===== src/rtl/conv_pkg.sv =====
// conv_pkg: shared kernel codes, FSM encoding and widths for the 3x3 convolution path
package conv_pkg;
  localparam int PIX_W = 8;
  localparam int WIN_W = 72;
  localparam logic [1:0] K_CLEAR = 2'd0;
  localparam logic [1:0] K_SOBX = 2'd1;
  localparam logic [1:0] K_SOBY = 2'd2;
  localparam logic [1:0] K_BLUR = 2'd3;
  typedef enum logic [2:0] {IDLE, FILL, CALC, CAPT, HOLD, DONE} state_t;
endpackage


===== src/rtl/line_buffer.sv =====
// line_buffer: one image row of pixels, written on accept and read at the current column
module line_buffer
  import conv_pkg::*;
#(
  parameter int IMG_W = 16
) (
  input  logic                     clk,
  input  logic                     reset,
  input  logic                     we,
  input  logic [$clog2(IMG_W)-1:0] col,
  input  logic [PIX_W-1:0]         wdata,
  output logic [PIX_W-1:0]         rdata
);
  logic [PIX_W-1:0] mem [IMG_W];
  always_ff @(posedge clk)
    if (reset)
      for (int i = 0; i < IMG_W; i++) mem[i] <= '0;
    else if (we)
      mem[col] <= wdata;
  assign rdata = mem[col];
endmodule


===== src/rtl/conv_window_ctrl.sv =====
// conv_window_ctrl: raster pixel stream to 3x3 windows, sequences the convolution datapath per window
module conv_window_ctrl
  import conv_pkg::*;
#(
  parameter int IMG_W = 16,
  parameter int IMG_H = 16
) (
  input  logic             clk,
  input  logic             reset,
  input  logic             start,
  input  logic [1:0]       kernel_sel,
  output logic             busy,
  input  logic [PIX_W-1:0] pix_data,
  input  logic             pix_valid,
  output logic             pix_ready,
  output logic [WIN_W-1:0] win_data,
  output logic [1:0]       kern_sel_q,
  input  logic [PIX_W-1:0] conv_data,
  output logic [PIX_W-1:0] res_data,
  output logic             res_valid,
  input  logic             res_ready,
  output logic             res_last,
  output logic             frame_done
);
  localparam int CW = $clog2(IMG_W);
  localparam int RW = $clog2(IMG_H);
  state_t state, state_n;
  logic [CW-1:0] col;
  logic [RW-1:0] row;
  logic [PIX_W-1:0] lb0, lb1;
  logic acc, win_ok, col_end;
  assign acc = pix_valid && pix_ready;
  assign win_ok = row >= RW'(2) && col >= CW'(2);
  assign col_end = col == CW'(IMG_W - 1);
  line_buffer #(.IMG_W(IMG_W)) u_lb0 (
    .clk(clk), .reset(reset), .we(acc), .col(col), .wdata(pix_data), .rdata(lb0)
  );
  line_buffer #(.IMG_W(IMG_W)) u_lb1 (
    .clk(clk), .reset(reset), .we(acc), .col(col), .wdata(lb0), .rdata(lb1)
  );
  always_ff @(posedge clk)
    if (reset) state <= IDLE;
    else state <= state_n;
  always_comb begin
    state_n = state;
    case (state)
      IDLE: state_n = start ? FILL : IDLE;
      FILL: state_n = (acc && win_ok) ? CALC : FILL;
      CALC: state_n = CAPT;
      CAPT: state_n = HOLD;
      HOLD: state_n = res_ready ? (res_last ? DONE : FILL) : HOLD;
      default: state_n = IDLE;
    endcase
  end
  always_comb begin
    busy = state != IDLE;
    pix_ready = state == FILL;
    frame_done = state == DONE;
  end
  always_ff @(posedge clk)
    if (reset) begin
      col <= '0;
      row <= '0;
      win_data <= '0;
      kern_sel_q <= '0;
      res_data <= '0;
      res_valid <= 1'b0;
      res_last <= 1'b0;
    end else begin
      if (state == IDLE && start) begin
        kern_sel_q <= kernel_sel;
        col <= '0;
        row <= '0;
      end
      if (acc) begin
        win_data <= {win_data[63:48], lb1, win_data[39:24], lb0, win_data[15:0], pix_data};
        col <= col_end ? '0 : col + 1'b1;
        if (col_end) row <= (row == RW'(IMG_H - 1)) ? '0 : row + 1'b1;
      end
      if (state == CAPT) begin
        res_data <= conv_data;
        res_valid <= 1'b1;
        // only the final pixel of the frame wraps both counters back to the origin
        res_last <= col == '0 && row == '0;
      end
      if (state == HOLD && res_ready) begin
        res_valid <= 1'b0;
        res_last <= 1'b0;
      end
    end
endmodule

===== config.mk =====
export PLATFORM = ihp-sg13g2
export DESIGN_NAME = conv_window_ctrl
export DESIGN_NICKNAME = d
export VERILOG_FILES = /design/src/rtl/conv_pkg.sv /design/src/rtl/line_buffer.sv /design/src/rtl/conv_window_ctrl.sv
export SDC_FILE = /design/constraint.sdc
export NUM_CORES = 1
export LEC_CHECK = 0
export BUFFER_PORTS_ARGS = -buffer_cell sg13g2_buf_2
export CELL_PAD_IN_SITES_DETAIL_PLACEMENT = 0
export CELL_PAD_IN_SITES_GLOBAL_PLACEMENT = 1
export CORE_ASPECT_RATIO = 1.25
export CORE_MARGIN = 30
export CORE_UTILIZATION = 28
export DETAILED_ROUTE_END_ITERATION = 8
export GPL_ROUTABILITY_DRIVEN = 0
export PLACE_DENSITY_LB_ADDON = 0.12
export SLEW_MARGIN = 20
export SYNTH_ARGS = -nofsm -noshare
export SYNTH_HDL_FRONTEND = slang
export SYNTH_SLANG_ARGS = --single-unit

===== constraint.sdc =====
create_clock -name clk -period 1.6 [get_ports clk]
set_input_delay 0.16 -clock clk [delete_from_list [all_inputs] [get_ports clk]]
set_output_delay 0.16 -clock clk [all_outputs]
set_load 0.01 [all_outputs]

==> results.yml, run 1 <==
timing:
  timing.fmax_mhz: 697
  fin_crit_ps: 1440
  drv_fanout: 0
  holdWs_ps: 99.9
  rsz0062_at_grt: "false"
  maxSlewViolCount: 0
  relSlewSlack_pct: 87.7
  setup_tns_ps: 0
  worst_clock_skew_ps: 7.84
  finalWorstSetupSlack_ps: 164
  tightest_slew_ps: 309
  report.final.setup_viol: 0
  fin_crit_sh_pct: 89.7
  hold_viol: 0
power:
  power.total_mw: 20.8
  max-vdd-ir-drop_mv: 12.3
  power_density_mw_per_mm2: 557
  p_leak_nw: 4630
clock_network:
  cts-root-buf: "buf_16"
  clkTransAtPathRegs_ps: 30
  htree_levels: 3
  clk_latency_ps: 290
  cts_tree: "done"
  cts_buffer_depth: 3
  clock_sinks: 355
  cts_buffers: 54
detailed_routing:
  wirelength_metal2_mm: 35.6
  route.detailed.drc: 0
  dr.pass1.iters: 4
  top_layer_used: "Metal4"
  routed_wl_mm: 67.6
  ant_nets: 0
  dr_wl_metal3_mm: 31.3
  drt-initial-drc-count: 420
  num_vias: 11900
  avgViaCountPerCell: 5.66
  dr_wl_metal4_um: 681
  wl_per_cell_um: 32.3
global_routing:
  grt_use_total_pct: 5.79
  overflow: 0
  grt_pass1_wl_mm: 100
  grt_pass1_vias: 12900
  antenna_found_initial: 1
  grt_max_degree: 9
cells_and_area:
  drive_above_1_share_pct: 12.4
  area_growth_pct: 21.6
  antennaDiodeCount: 0
  fin_util_pct: 34.4
  fin_area_mm2: 0.0372
  layout.cells.non_filler: 2096
  finalNetCount: 2117
  nFillCells: 6913
critical_path:
  crit_chain: "nand2b_2, nor3_2, buf_1, nand3_1, buf_4, buf_2, nand3_1, o21ai_1"
  slowest_stage: "nor3_2"
  crit_arrival_ps: 1600
  endpoint_kind: "flip-flop"
  cp_max_fo: 8
  startpoint_type: "flip-flop"
  ff2ff_setup_slack_ps: 160
  crit_required_ps: 1760
  slowest_delay_ps: 270
  path_common_cell: "nand3_1"
  worstSetupPathType: "reg2reg"
hold_path:
  hp-class: "in2reg"
die:
  tap_cells: 0
  fp.coreArea_mm2: 0.108
  io_pins: 110
  dieArea_mm2: 0.153
  rows: 97
  die_w_um: 356
  initial_core_util_pct: 28.3
  die_h_um: 430
logic_synthesis:
  ys_warn_count: 2
  synth_top_area_share_pct: 56.8
  synth_most_common_cell: "dfrbpq_1"
  synth_common_cells: "dfrbpq_1, nand2_1, o21ai_1"
  synthesis.instances: 1504
  synth-seq-cells: 355
  syn-cell-area_mm2: 0.0306
  ys_top_cells_by_area: "dfrbpq_1, mux4_1, nand2_1"
  synth_cell_types: 32
  synth_top_flop_cell: "dfrbpq_1"
  synth-seq-area-share_pct: 56.8
  yosysTopAreaCell: "dfrbpq_1"
  avgSynthCellArea_um2: 20.4
placed_design:
  dp_slack_ps: 25.3
  dp_hpwl_mm: 51.3
  dpl.cell_count: 2028
  placed_area_mm2: 0.0344
  io_buffer_count: 109
run:
  maxCapViolCount: 0
outcome:
  status: "complete, no violations"
## logic make-up after synthesis
kind of cell	after synthesis	share of synthesized area, %
DFF	355	56.8
muxes	152	13.7
buffers and inverters	198	6.66
AOI/OAI and AO/OA	305	9.49
other	1	0.0237
xor gates and xnor gates	1	0.0474
and+or+nand+nor	492	13.3
## final cells by class
class,instances,area [um2],area share (%)
inverter,43,236,0.633
timing repair buffer,335,3220,8.65
multi-input combinational,950,11200,30.0
sequential,355,17400,46.7
clock buffer,58,2630,7.06
tie,355,2580,6.92
## power breakdown
group / internal [mW] / switching [mW] / total (mW)
clock network: 5.27 / 2.78 / 8.05
logic: 0.202 / 0.427 / 0.629
registers: 12.1 / 0.0138 / 12.1
## repair_timing
item,in CTS,in global routing
setup buffers,0,0
hold endpoints to repair,10,0
resized for setup,0,2
hold buffers,10,0
setup endpoints to repair,0,12
## registers in the layout, indices dropped and copies added (netlist names), named ones only
| name | flops |
|---|---|
| col | 4 |
| kern_sel_q | 2 |
| res_data | 8 |
| res_last | 1 |
| res_valid | 1 |
| row | 4 |
| state | 3 |
| u_lb0.mem | 128 |
| u_lb1.mem | 128 |
| win_data | 72 |
## path summary, 6_finish.rpt
check	from	to	cells after the start
max	state[1]	u_lb1.mem[2][6]	8
min	pix_data[3]	u_lb0.mem[15][3]	3
max reg2reg	state[1]	u_lb1.mem[2][6]	8
min reg2reg	u_lb1.mem[11][2]	u_lb1.mem[11][2]	2
## worst max-delay path, delay by kind of cell (launching register included)
family | cells | cell delay (ps)
buffers and inverters | 3 | 440
and+or+nand+nor | 4 | 630
AOI/OAI and AO/OA | 1 | 60
DFF | 1 | 180
## cell usage in the layout (no fill, tap or decap), drive strengths merged
cell and instances:
nand4 2, mux2 80, inv 43, nor2b 98, nor3 8, or3 1
and2 22, xor2 1, nor2 13, nand2 258, a22oi 57, dfrbpq 355
o21ai 132, nand3 65, nand3b 5, mux4 72, nor4 2, and4 3
nand2b 12, a21oi 116, buf 383, tiehi 355, or2 3, dlygate4sd3 10
## layer usage
metal / vias up / track usage, %
Metal1: 6384 / -
Metal2: 5412 / 13.8
Metal3: 65 / 9.62
Metal4: 0 / 0.130
Metal5: - / 0
No activity file was read; power rests on OpenSTA's default activity.
==> run 2, diff against run 1 <==
==> constraint.sdc (replaced) <==
create_clock -name clk -period 1.6 [get_ports clk]
set_input_delay 0.32 -clock clk [delete_from_list [all_inputs] [get_ports clk]]
set_output_delay 0.32 -clock clk [all_outputs]
set_load 0.01 [all_outputs]
==> run 2 against run 1 <==
Compared with the run above:
- final cell count shrank 0.24%
- first-iteration DRC count grew 19%
- critical endpoint is now u_lb0.mem[6][2]
- sequential power is essentially flat
- clock skew grew 2.9 ps
- setup slack is essentially flat
- via count shrank 0.69%
- sequential share of layout area is essentially flat
- clock power is essentially flat
- die area is the same
- flip-flop and latch count is the same
- combinational power is essentially flat
- utilization is essentially flat
==> results.yml, run 2 (same netlist as run 1, synthesis figures left out) <==
clock_network:
  cts-root-buf: "buf_16"
  clkTransAtPathRegs_ps: 30
  cts_resized: 0
  cts_tree: "done"
  htree_levels: 3
  cts_buffer_depth: 3
  postCtsHoldBufs: 0
  clk_latency_ps: 290
  clock_sinks: 355
  postCtsSetupBuffers: 0
  cts_buffers: 54
cells_and_area:
  area_growth_pct: 21.5
  seq_area_mm2: 0.0174
  layout_common_cells: "dfrbpq_1, tiehi, nand2_1"
  finalNetCount: 2112
  fin_area_mm2: 0.0372
  reg_top3: "u_lb0.mem (128), u_lb1.mem (128), win_data (72)"
  multi_input_area_mm2: 0.0112
  fin_util_pct: 34.4
  nFillCells: 6941
  drive_above_1_share_pct: 13.3
  antennaDiodeCount: 0
hold_path:
  hp-class: "in2reg"
  whs_endpoint: "kern_sel_q[0]"
  min_path_cells: 3
  min_from: "kernel_sel[0]"
timing:
  tightest_slew_ps: 487
  rsz0062_at_grt: "false"
  fin_crit_sh_pct: 89.7
  report.final.setup_viol: 0
  drv_fanout: 0
  relSlewSlack_pct: 80.6
  setup_tns_ps: 0
  timing.fmax_mhz: 696
  maxSlewViolCount: 0
  worst_clock_skew_ps: 10.7
  holdWs_ps: 198
  hold_viol: 0
  fin_crit_ps: 1440
global_routing:
  grt_use_total_pct: 5.70
  grt_pass1_vias: 12900
  grt_pass1_wl_mm: 98.8
  grt_max_degree: 9
  overflow: 0
  antenna_found_initial: 1
detailed_routing:
  route.detailed.drc: 0
  wl_per_cell_um: 31.9
  avgViaCountPerCell: 5.63
  routed_wl_mm: 66.7
  dr.pass1.iters: 4
  drt-initial-drc-count: 499
  ant_nets: 0
  num_vias: 11800
power:
  power_density_mw_per_mm2: 559
  max-vdd-ir-drop_mv: 11.9
  pwr-share-seq_pct: 58.1
  combPwrFrac_pct: 3.0
  intPower_mw: 17.5
  p_clk_share_pct: 38.9
  p_sw_mw: 3.25
  switching_share_pct: 15.6
  p_leak_nw: 4620
critical_path:
  endpoint_kind: "flip-flop"
  r2r-start: "col[3]"
  cp_max_fo: 8
  regToRegEndpoint: "u_lb0.mem[6][2]"
  crit_required_ps: 1770
  startpoint_type: "flip-flop"
  crit_arrival_ps: 1610
  worstSetupPathType: "reg2reg"
  ff2ff_setup_slack_ps: 160
  ff2ff_path_depth: 8
die:
  fp.coreArea_mm2: 0.108
  die_w_um: 356
  dieArea_mm2: 0.153
  die_h_um: 430
  io_pins: 110
  rows: 97
  initial_core_util_pct: 28.3
  tap_cells: 0
placed_design:
  io_buffer_count: 109
  dp_hpwl_mm: 51.0
  placed_area_mm2: 0.0346
outcome:
  status: "complete, no violations"
run:
  maxCapViolCount: 0
## run 2: power groups by stage
| stage | Combinational (mW) | Clock [mW] | Sequential (mW) |
|---|---|---|---|
| 6_report | 0.631 | 8.08 | 12.1 |
| 5_1_grt | 0.712 | 8.54 | 12.1 |
| 4_1_cts | 0.635 | 8.22 | 12.1 |
| 3_5_place_dp | 0.634 | 0 | 12.2 |
| 3_3_place_gp | 0.636 | 0 | 12.2 |
| 2_1_floorplan | 0.397 | 0 | 12.2 |
## run 2: through the flow
| stage | total power, mW | setup slack [ps] | cells |
|---|---|---|---|
| after global routing | 21.3 | 32.0 | 2091 |
| after detailed placement | 12.8 | 59.8 | 2033 |
| after CTS | 20.9 | 57.8 | 2091 |
| final | 20.8 | 164 | 2091 |
| after global placement | 12.8 | 72.3 | 2033 |
| after floorplan | 12.6 | 369 | 1858 |
## run 2: cell type report
cell class	instances	area share (%)
sequential	355	46.7
multi-input combinational	950	30.1
tie	355	6.92
timing repair buffer	330	8.59
clock buffer	58	7.07
inverter	43	0.634
## run 2: layer usage
| metal | track usage (%) | part of all wire, % | vias to the layer above | routed length [um] |
|---|---|---|---|---|
| Metal4 | 0.0221 | 0.45 | 2 | 303 |
| Metal2 | 14.0 | 55 | 5338 | 36600 |
| Metal1 | - | - | 6375 | - |
| Metal3 | 9.23 | 45 | 64 | 29800 |
| Metal5 | 0 | 0.010 | - | 7 |
## run 2: worst max path at each step
stage / startpoint / end / cells past startpoint
after floorplan: reset / u_lb0.mem[11][5] / 8
final: col[3] / u_lb0.mem[6][2] / 8
after detailed placement: pix_valid / u_lb0.mem[3][0] / 7
after global routing: state[0] / u_lb1.mem[14][6] / 8
after CTS: state[0] / u_lb0.mem[3][0] / 6
after global placement: pix_valid / u_lb0.mem[3][2] / 7
## run 2: critical path, cell delays in order, from the launching register on
cell	delay (ps)
dfrbpq_1	220
buf_1	130
nor2b_1	100
buf_1	200
and2_1	150
a21oi_2	90
buf_1	220
a22oi_1	160
inv_1	50
==> run 3, diff against run 2 <==
- clock period: 1.6 -> 1.39 ns (I/O delays scaled with it)
==> run 3 against run 2 <==
Compared with the run above:
- die area did not move
- largest power group unchanged
- clock skew barely moved
- sequential share of layout area fell by 1.2 points
- wire length rose by 2.3%
- critical path depth did not move
- via count rose by 2.3%
- first-iteration DRC count fell by 17%
- sequential power rose by 15%
- utilization rose by 0.91 points
- setup slack got worse by 80 ps
- register-to-register slack got worse by 80 ps
==> results.yml, run 3 (same netlist as run 1, synthesis figures left out) <==
detailed_routing:
  wirelength_metal2_mm: 36.6
  dr_wl_metal3_mm: 31.0
  avgViaCountPerCell: 5.64
  routed_wl_mm: 68.3
  dr_wl_metal4_um: 623
  route.detailed.drc: 0
  ant_nets: 0
  drt-initial-drc-count: 412
  dr.pass1.iters: 4
  wl_per_cell_um: 31.9
  num_vias: 12000
global_routing:
  grt_use_total_pct: 5.84
  overflow: 0
  grt_max_degree: 9
  grt_pass1_wl_mm: 102
  grt_pass1_vias: 13200
  antenna_found_initial: 2
die:
  die_h_um: 430
  fp.coreArea_mm2: 0.108
  tap_cells: 0
  dieArea_mm2: 0.153
  die_w_um: 356
  rows: 97
  initial_core_util_pct: 28.3
  io_pins: 110
clock_network:
  cts_buffers: 54
  htree_levels: 3
  clkTransAtPathRegs_ps: 30
  clk_latency_ps: 290
  clock_sinks: 355
  cts_tree: "done"
  cts-root-buf: "buf_16"
  cts_buffer_depth: 3
  postCtsHoldBufs: 0
critical_path:
  crit_required_ps: 1540
  path_common_cell: "buf_2"
  worstSetupPathType: "reg2reg"
  cp_top_family: "buffers and inverters"
  startpoint_type: "flip-flop"
  crit_arrival_ps: 1460
  slowest_delay_ps: 210
  crit_chain: "nand2b_2, nor3_2, buf_2, nand3_1, buf_2, buf_2, buf_4, o21ai_1"
  slowest_stage: "dfrbpq_2"
  endpoint_kind: "flip-flop"
  cp_max_fo: 8
  path_buf_inv: 4
cells_and_area:
  nFillCells: 6826
  antennaDiodeCount: 0
  finalNetCount: 2158
  reg_top3: "u_lb0.mem (128), u_lb1.mem (128), win_data (72)"
  area_growth_pct: 24.7
  layout_commonest_cell: "tiehi"
  drive_above_1_share_pct: 15.0
  fin_area_mm2: 0.0382
  layout_common_cells: "tiehi, dfrbpq_1, nand2_1"
timing:
  maxSlewViolCount: 0
  finalWorstSetupSlack_ps: 83.9
  fin_crit_ps: 1310
  timing.fmax_mhz: 766
  rsz0062_at_grt: "true"
  worst_clock_skew_ps: 11.2
  hold_viol: 0
  relSlewSlack_pct: 89.2
  report.final.setup_viol: 0
  holdWs_ps: 163
  tightest_slew_ps: 271
  fin_crit_sh_pct: 94.0
  drv_fanout: 0
outcome:
  status: "complete, no violations"
placed_design:
  dp_slack_ps: -121
  placed_area_mm2: 0.0353
  dp_hpwl_mm: 51.7
  io_buffer_count: 109
power:
  max-vdd-ir-drop_mv: 12.2
  combPwrFrac_pct: 3.2
  power.total_mw: 24.0
  pwr-share-seq_pct: 58.0
  power_density_mw_per_mm2: 627
  p_sw_mw: 3.74
  p_clk_share_pct: 38.8
  switching_share_pct: 15.6
  intPower_mw: 20.2
  p_leak_nw: 4590
run:
  maxCapViolCount: 0
hold_path:
  hp-class: "in2reg"
==> run 3: changes by cell type in the layout (fill, tap and decap cells not counted), sizes merged <==
| cell | previous run | this run |
|---|---|---|
| buf | 388 | 434 |
==> run 3: through the flow <==
step	util [%]	std cells	setup TNS, ps
floorplan	-	1858	0
global placement	32.6	2065	-3170
detailed placement	32.6	2065	-2930
CTS	35.1	2125	0
global route	35.3	2137	-131
finish	35.3	2137	0
==> run 3: final timing paths <==
kind	to	startpoint	slack, ps	cells after the start
setup reg to reg	u_lb1.mem[13][4]	state[2]	80	8
setup / recovery	u_lb1.mem[13][4]	state[2]	80	8
hold reg to reg	u_lb1.mem[6][1]	u_lb1.mem[6][1]	280	2
hold / removal	res_data[6]	conv_data[6]	160	3
==> run 3: area by class of cell <==
cell class	count	area (um2)	share of cell area [%]
Clock buffer	58	2630	6.89
Tie cell	355	2580	6.74
Timing Repair Buffer	376	4150	10.9
Inverter	43	236	0.617
Multi-Input combinational cell	950	11200	29.3
Sequential cell	355	17400	45.5
==> run 3: routing by layer <==
metal | vias up | part of all wire [%] | track usage (%)
Metal1 | 6467 | - | -
Metal2 | 5532 | 54 | 14.1
Metal3 | 49 | 45 | 9.69
Metal4 | 0 | 0.91 | 0.0110
Metal5 | - | 0 | 0
==> run 3: tightest hold or removal path, stage by stage <==
cell and delay [ps]:
buf_2 60, nand2_1 30, a21oi_1 50
==> run 3: what timing repair did <==
item / CTS / global route
pin swaps: 3 / 7
setup buffers: 2 / 12
endpoints found under the setup margin: 47 / 168
resized for setup: 9 / 15
==> run 3: power by group through the flow <==
stage / Clock (mW) / Sequential [mW] / Combinational (mW)
5_1_grt: 9.84 / 13.9 / 0.867
4_1_cts: 9.47 / 13.9 / 0.768
2_1_floorplan: 0 / 14.0 / 0.457
6_report: 9.29 / 13.9 / 0.771
3_5_place_dp: 0 / 14.0 / 0.762
3_3_place_gp: 0 / 14.0 / 0.766
